**src/rtl/serial_decoder_pkg.sv**
```systemverilog
// Shared types and defaults for the serial-to-parallel frame decoder.
package serial_decoder_pkg;

  localparam int unsigned WIDTH_DEF     = 8;
  localparam int unsigned LSB_FIRST_DEF = 1;

  typedef enum logic {
    HUNT  = 1'b0,
    SHIFT = 1'b1
  } state_e;

  // Counter width able to hold 0..w.
  function automatic int unsigned cnt_width(input int unsigned w);
    return $clog2(w + 1);
  endfunction

endpackage

```
**src/rtl/decoder_bit_counter.sv**
```systemverilog
// Frame bit index counter: load-to-1 on frame start, clear, increment, terminal at WIDTH-1.
module decoder_bit_counter
  import serial_decoder_pkg::*;
#(
  parameter int unsigned WIDTH = WIDTH_DEF,
  localparam int unsigned CW   = cnt_width(WIDTH)
) (
  input  logic          clock,
  input  logic          reset_n,
  input  logic          load_i,
  input  logic          clear_i,
  input  logic          inc_i,
  output logic [CW-1:0] count_o,
  output logic          term_c
);

  logic [CW-1:0] count_q;
  logic [CW-1:0] count_d;

  always_comb begin
    count_d = count_q;
    if (load_i) begin
      count_d = CW'(1);
    end else if (clear_i) begin
      count_d = '0;
    end else if (inc_i) begin
      count_d = count_q + CW'(1);
    end
  end

  always_ff @(posedge clock or negedge reset_n) begin
    if (!reset_n) begin
      count_q <= '0;
    end else begin
      count_q <= count_d;
    end
  end

  assign count_o = count_q;
  assign term_c  = (count_q == CW'(WIDTH - 1));

endmodule

```
**src/rtl/serial_decoder.sv**
```systemverilog
// Deserializer: assembles strobed serial bits into WIDTH-bit words on a valid/ready output.
module serial_decoder
  import serial_decoder_pkg::*;
#(
  parameter int unsigned WIDTH     = WIDTH_DEF,
  parameter int unsigned LSB_FIRST = LSB_FIRST_DEF
) (
  input  logic             clock,
  input  logic             reset_n,
  input  logic             serial_in,
  input  logic             serial_valid,
  input  logic             frame_start,
  input  logic             out_ready,
  input  logic             clear_overrun,
  output logic [WIDTH-1:0] parallel_out,
  output logic             out_valid,
  output logic             overrun,
  output logic             busy
);

  localparam int unsigned CW = cnt_width(WIDTH);

  state_e           state_q, state_d;
  logic [WIDTH-1:0] shift_q, shift_d;
  logic [WIDTH-1:0] out_q, out_d;
  logic             out_valid_q, out_valid_d;
  logic             overrun_q, overrun_d;
  logic             busy_q, busy_d;

  logic [CW-1:0]    count;
  logic             term;
  logic             cnt_load, cnt_clear, cnt_inc;
  logic             start, complete;
  logic [CW-1:0]    bit_idx, pos;
  logic [WIDTH-1:0] mask, base, word;

  decoder_bit_counter #(
    .WIDTH (WIDTH)
  ) u_bit_counter (
    .clock   (clock),
    .reset_n (reset_n),
    .load_i  (cnt_load),
    .clear_i (cnt_clear),
    .inc_i   (cnt_inc),
    .count_o (count),
    .term_c  (term)
  );

  // Next-state, assembly, handshake and overrun logic.
  always_comb begin
    state_d     = state_q;
    shift_d     = shift_q;
    out_d       = out_q;
    out_valid_d = out_valid_q;
    overrun_d   = overrun_q;
    cnt_load    = 1'b0;
    cnt_clear   = 1'b0;
    cnt_inc     = 1'b0;
    complete    = 1'b0;

    start   = serial_valid && frame_start;
    bit_idx = start ? '0 : count;
    pos     = (LSB_FIRST != 0) ? bit_idx : CW'(WIDTH - 1) - bit_idx;
    mask    = WIDTH'(1) << pos;
    base    = start ? '0 : shift_q;
    word    = serial_in ? (base | mask) : (base & ~mask);

    unique case (state_q)
      HUNT: begin
        if (start) begin
          shift_d  = word;
          cnt_load = 1'b1;
          state_d  = SHIFT;
        end
      end
      SHIFT: begin
        // A frame_start always resyncs, even on what would be the final bit.
        if (start) begin
          shift_d  = word;
          cnt_load = 1'b1;
        end else if (serial_valid) begin
          if (term) begin
            complete  = 1'b1;
            shift_d   = '0;
            cnt_clear = 1'b1;
            state_d   = HUNT;
          end else begin
            shift_d = word;
            cnt_inc = 1'b1;
          end
        end
      end
      default: state_d = HUNT;
    endcase

    if (clear_overrun) begin
      overrun_d = 1'b0;
    end

    // A stalled pending word wins over a new completion; the new word is dropped.
    if (complete) begin
      if (out_valid_q && !out_ready) begin
        overrun_d = 1'b1;
      end else begin
        out_d       = word;
        out_valid_d = 1'b1;
      end
    end else if (out_valid_q && out_ready) begin
      out_valid_d = 1'b0;
    end

    busy_d = (state_d == SHIFT);
  end

  always_ff @(posedge clock or negedge reset_n) begin
    if (!reset_n) begin
      state_q     <= HUNT;
      shift_q     <= '0;
      out_q       <= '0;
      out_valid_q <= 1'b0;
      overrun_q   <= 1'b0;
      busy_q      <= 1'b0;
    end else begin
      state_q     <= state_d;
      shift_q     <= shift_d;
      out_q       <= out_d;
      out_valid_q <= out_valid_d;
      overrun_q   <= overrun_d;
      busy_q      <= busy_d;
    end
  end

  assign parallel_out = out_q;
  assign out_valid    = out_valid_q;
  assign overrun      = overrun_q;
  assign busy         = busy_q;

endmodule

```
**config.mk**
```make
export PLATFORM = asap7
export DESIGN_NAME = serial_decoder
export DESIGN_NICKNAME = d
export VERILOG_FILES = /design/src/rtl/serial_decoder_pkg.sv /design/src/rtl/decoder_bit_counter.sv /design/src/rtl/serial_decoder.sv
export SDC_FILE = /design/constraint.sdc
export NUM_CORES = 1
export LEC_CHECK = 0
export ABC_AREA = 1
export BUFFER_PORTS_ARGS = -buffer_cell BUFx2_ASAP7_75t_R
export CORE_UTILIZATION = 38
export CORNER = BC
export DETAILED_ROUTE_END_ITERATION = 6
export PLACE_DENSITY_LB_ADDON = 0.3
export SKIP_LAST_GASP = 1
export SLEW_MARGIN = 20
export SYNTH_ARGS = -nofsm -noshare
export SYNTH_HDL_FRONTEND = slang
export SYNTH_SLANG_ARGS = --single-unit
```
**constraint.sdc**
```tcl
# times in ps, capacitances in fF
create_clock -name clock -period 189 [get_ports clock]
set_input_delay 0 -clock clock [delete_from_list [all_inputs] [get_ports clock]]
set_output_delay 0 -clock clock [all_outputs]
set_load 0.5 [all_outputs]
```
==> results.md <==
| Result | This run | Unit |
|---|---|---|
| Outcome | completed | - |
| Post-cts repair resize count | 0 | - |
| Top-area cell type share of the netlist area | 0.385 | - |
| Count of buffers added by post-CTS timing repair for setup | 0 | - |
| Critical path capture point type | flip-flop | - |
| HPWL after detailed placement | 299 | µm |
| Routed length on M3 | 168 | µm |
| Global-route wire length before repair | 641 | µm |
| WL final | 371 | µm |
| Insertion delay of the later-clocked pin in the worst-skew pair | 37 | ps |
| Number of antenna-violating nets in the routed design | 0 | - |
| Peak Freq | 5630 | MHz |
| DIE AREA | 94.4 | µm² |
| DRC violation count after routing | 0 | - |
| Unrepaired setup endpoints after global routing | no | - |
| Filler instances | 329 | - |
| Final setup violating endpoints | 0 | - |
| Pin slew with the least headroom to its limit | 76.7 | ps |
| Bufs on Longest Clock Path | 2 | - |
| Leak | 12.9 | nW |
| M4 WL post-DR | 21 | µm |
| Total power per unit cell area | 27,700 | nW/µm² |
| Number of warnings issued by yosys | 1 | - |
| Hold crit path type | primary input to asynchronous set/reset pin | - |
| Count of nets after finishing | 228 | - |
| Max-capacitance violation count | 0 | - |
| Num CTS Buffers | 3 | - |
| Share of cells above drive strength 1 | 0.277 | - |
| Data arrival time of the critical path | 203 | ps |
| Starting density of the core | 0.390 | - |
| Count of pins on the block boundary | 18 | - |
| Slew HR | 0.760 | - |
| Flops & latches, synth | 23 | - |
| Relative area change from synthesis to final layout | 20.7 | % |
| Final count of pins violating max slew | 0 | - |
| Number of buffers inserted for hold repair after clock tree synthesis | 9 | - |
| Detailed Route Iter0 Violations | 8 | - |
| Register area share after synthesis | 0.385 | - |
| CP Max Fanout | 8 | - |
| Period utilization | 0.939 | - |
| Remaining global-route overflow | 0 | - |
| TritonCTS Sinks | 23 | - |
| Num rows | 28 | - |
| FF-to-FF path depth | 7 | - |
| Avg WL per Cell | 1.34 | µm |
| Dominant cells by area after synthesis | DFFASRHQNx1_ASAP7_75t_R (39%), OAI21x1_ASAP7_75t_R (13%), NAND2x1_ASAP7_75t_R (8.5%) | - |
| Setup TNS | 0 | ps |
| Clk slew on worst S/H paths | 31 | ps |
| Worst-case vdd ir drop | 0.00510 | V |
| Worst Path Class, Setup | flip-flop to flip-flop | - |
| I/O Buffers | 17 | - |
| Synth cell types | 23 | - |
| GPL Wtd Cong | 0.497 | - |
| Uppermost signal routing layer after detailed routing | M5 | - |
| CTS Root Buffer Type | BUFx2_ASAP7_75t_R | - |
| Post-route worst hold slack | 2.04 | ps |
| Horizontal die dimension | 9.72 | µm |
| Maximum clock skew at final layout | 2.73 | ps |
| Maximum number of pins on one net before global-route repair | 24 | - |
| Clock tree from TritonCTS | done | - |
| Cell type contributing the most total cell area after synthesis | DFFASRHQNx1_ASAP7_75t_R | - |
| FF-to-FF Start | u_bit_counter.count_o[3] | - |
| # diodes | 0 | - |
| Crit path time final | 178 | ps |
| Number of global-route vias before repair | 1,375 | - |
| M2 wire length | 165 | µm |
| Critical register-to-register path endpoint | parallel_out[2] | - |
| Post-DR vias/cell | 5.33 | - |
| Number of H-tree levels | 1 | - |
| Instance count of the mapped netlist | 167 | - |
| Required time reported for the critical path endpoint | 214 | ps |
| Total Routing Usage GR | 0.0526 | - |
| 1st-pass router iterations | 2 | - |
| Die Y | 9.72 | µm |
| Number of hold-slack violations in the final timing report | 0 | - |
| R2R Setup Slk | 11 | ps |
| DR vias | 1,470 | - |
| Standard cell core area | 58.0 | µm² |
| CP startpoint kind | flip-flop | - |
| Post-synthesis cell area | 22.6 | µm² |
| Mean cell area of the mapped netlist | 0.135 | µm² |
## synthesized netlist by cell type
| library cell | number |
|---|---|
| INVx1_ASAP7_75t_R | 32 |
| OAI21x1_ASAP7_75t_R | 25 |
| DFFASRHQNx1_ASAP7_75t_R | 23 |
| NAND2x1_ASAP7_75t_R | 22 |
| NAND2x2_ASAP7_75t_R | 12 |
| NOR2x1_ASAP7_75t_R | 11 |
| AOI21x1_ASAP7_75t_R | 10 |
| AO21x1_ASAP7_75t_R | 6 |
| AND2x2_ASAP7_75t_R | 3 |
| BUFx6f_ASAP7_75t_R | 3 |
| NOR2x2_ASAP7_75t_R | 3 |
| AO32x1_ASAP7_75t_R | 2 |
| BUFx3_ASAP7_75t_R | 2 |
| INVx3_ASAP7_75t_R | 2 |
| NAND3x1_ASAP7_75t_R | 2 |
| NOR3x1_ASAP7_75t_R | 2 |
| AOI211x1_ASAP7_75t_R | 1 |
| INVx2_ASAP7_75t_R | 1 |
| INVx8_ASAP7_75t_R | 1 |
| NOR3x2_ASAP7_75t_R | 1 |
| OA211x2_ASAP7_75t_R | 1 |
| OA21x2_ASAP7_75t_R | 1 |
| TIEHIx1_ASAP7_75t_R | 1 |
## worst max-delay path: stages (launching register included)
cell,delay [ps]
DFFASRHQNx1_ASAP7_75t_R,60
INVx3_ASAP7_75t_R,12
NOR2x2_ASAP7_75t_R,11
NAND2x2_ASAP7_75t_R,19
NOR3x2_ASAP7_75t_R,26
INVx8_ASAP7_75t_R,17
NAND2x2_ASAP7_75t_R,9
NAND2x2_ASAP7_75t_R,9
## area by class of cell
class	instances	area, µm²	area share
Clock buffer	4	0.292	0.0107
Inverter	36	1.75	0.0641
Multi-Input combinational cell	102	11.5	0.421
Sequential cell	23	8.72	0.319
Tap cell	56	1.63	0.0598
Tie cell	23	1.01	0.0368
Timing Repair Buffer	32	2.41	0.0881
## kinds of logic (layout without fill, tap and decap cells)
family,Yosys count,count (layout),synth area share
AO/OA/AOI/OAI,46,46,0.231
buffers and inverters,41,72,0.104
flip-flops,23,23,0.385
other,1,23,0.00193
AND/OR/NAND/NOR,56,56,0.277
## how the worst max path moves through the flow
stage	slack [ps]	startpoint	depth (start not counted)	end
after floorplan	15	u_bit_counter.count_o[3]	7	parallel_out[2]
after global placement	18	u_bit_counter.count_o[2]	6	parallel_out[7]
after detailed placement	16	u_bit_counter.count_o[3]	7	parallel_out[2]
after CTS	12	u_bit_counter.count_o[3]	7	parallel_out[2]
after global routing	5	u_bit_counter.count_o[3]	7	parallel_out[2]
final	11	u_bit_counter.count_o[3]	7	parallel_out[2]
## flip-flops by register name, indices dropped and copies added (netlist names)
name                   flops
parallel_out               8
overrun                    1
busy                       1
u_bit_counter.count_o      4
out_valid                  1
shift_q                    8
## layout by cell type, fill, tap and decap left out, drive strengths merged
| cell | n |
|---|---|
| OAI21 | 25 |
| NOR3 | 3 |
| BUF | 36 |
| NAND2 | 34 |
| AO32 | 2 |
| NAND3 | 2 |
| OA211 | 1 |
| INV | 36 |
| AOI211 | 1 |
| TIEHI | 23 |
| AND2 | 3 |
| NOR2 | 14 |
| DFFASRHQN | 23 |
| OA21 | 1 |
| AOI21 | 10 |
| AO21 | 6 |
## stage by stage
stage	total power [mW]	setup WS (ps)	instances	utilization	area, µm²
finish	0.755	11.5	276	0.471	27.3
global route	0.787	4.67	276	0.471	27.3
CTS	0.758	11.6	275	0.470	27.2
detailed placement	0.671	16.5	262	0.453	26.3
global placement	0.668	18.5	262	0.453	26.3
floorplan	0.607	14.5	189	-	23.6
## routing by layer
| metal | up-vias | track usage |
|---|---|---|
| M7 | - | 0 |
| M6 | 0 | 0 |
| M3 | 54 | 0.0955 |
| M1 | 597 | - |
| M4 | 12 | 0.0131 |
| M2 | 807 | 0.127 |
| M5 | 0 | 0.0229 |
## power breakdown
group / leakage, nW / internal (mW) / switching, mW
clock: 0.174 / 0.0285 / 0.0607
sequential: 2.47 / 0.234 / 0.0398
combinational: 10.3 / 0.152 / 0.240
Power figures use the tool's default switching activity.
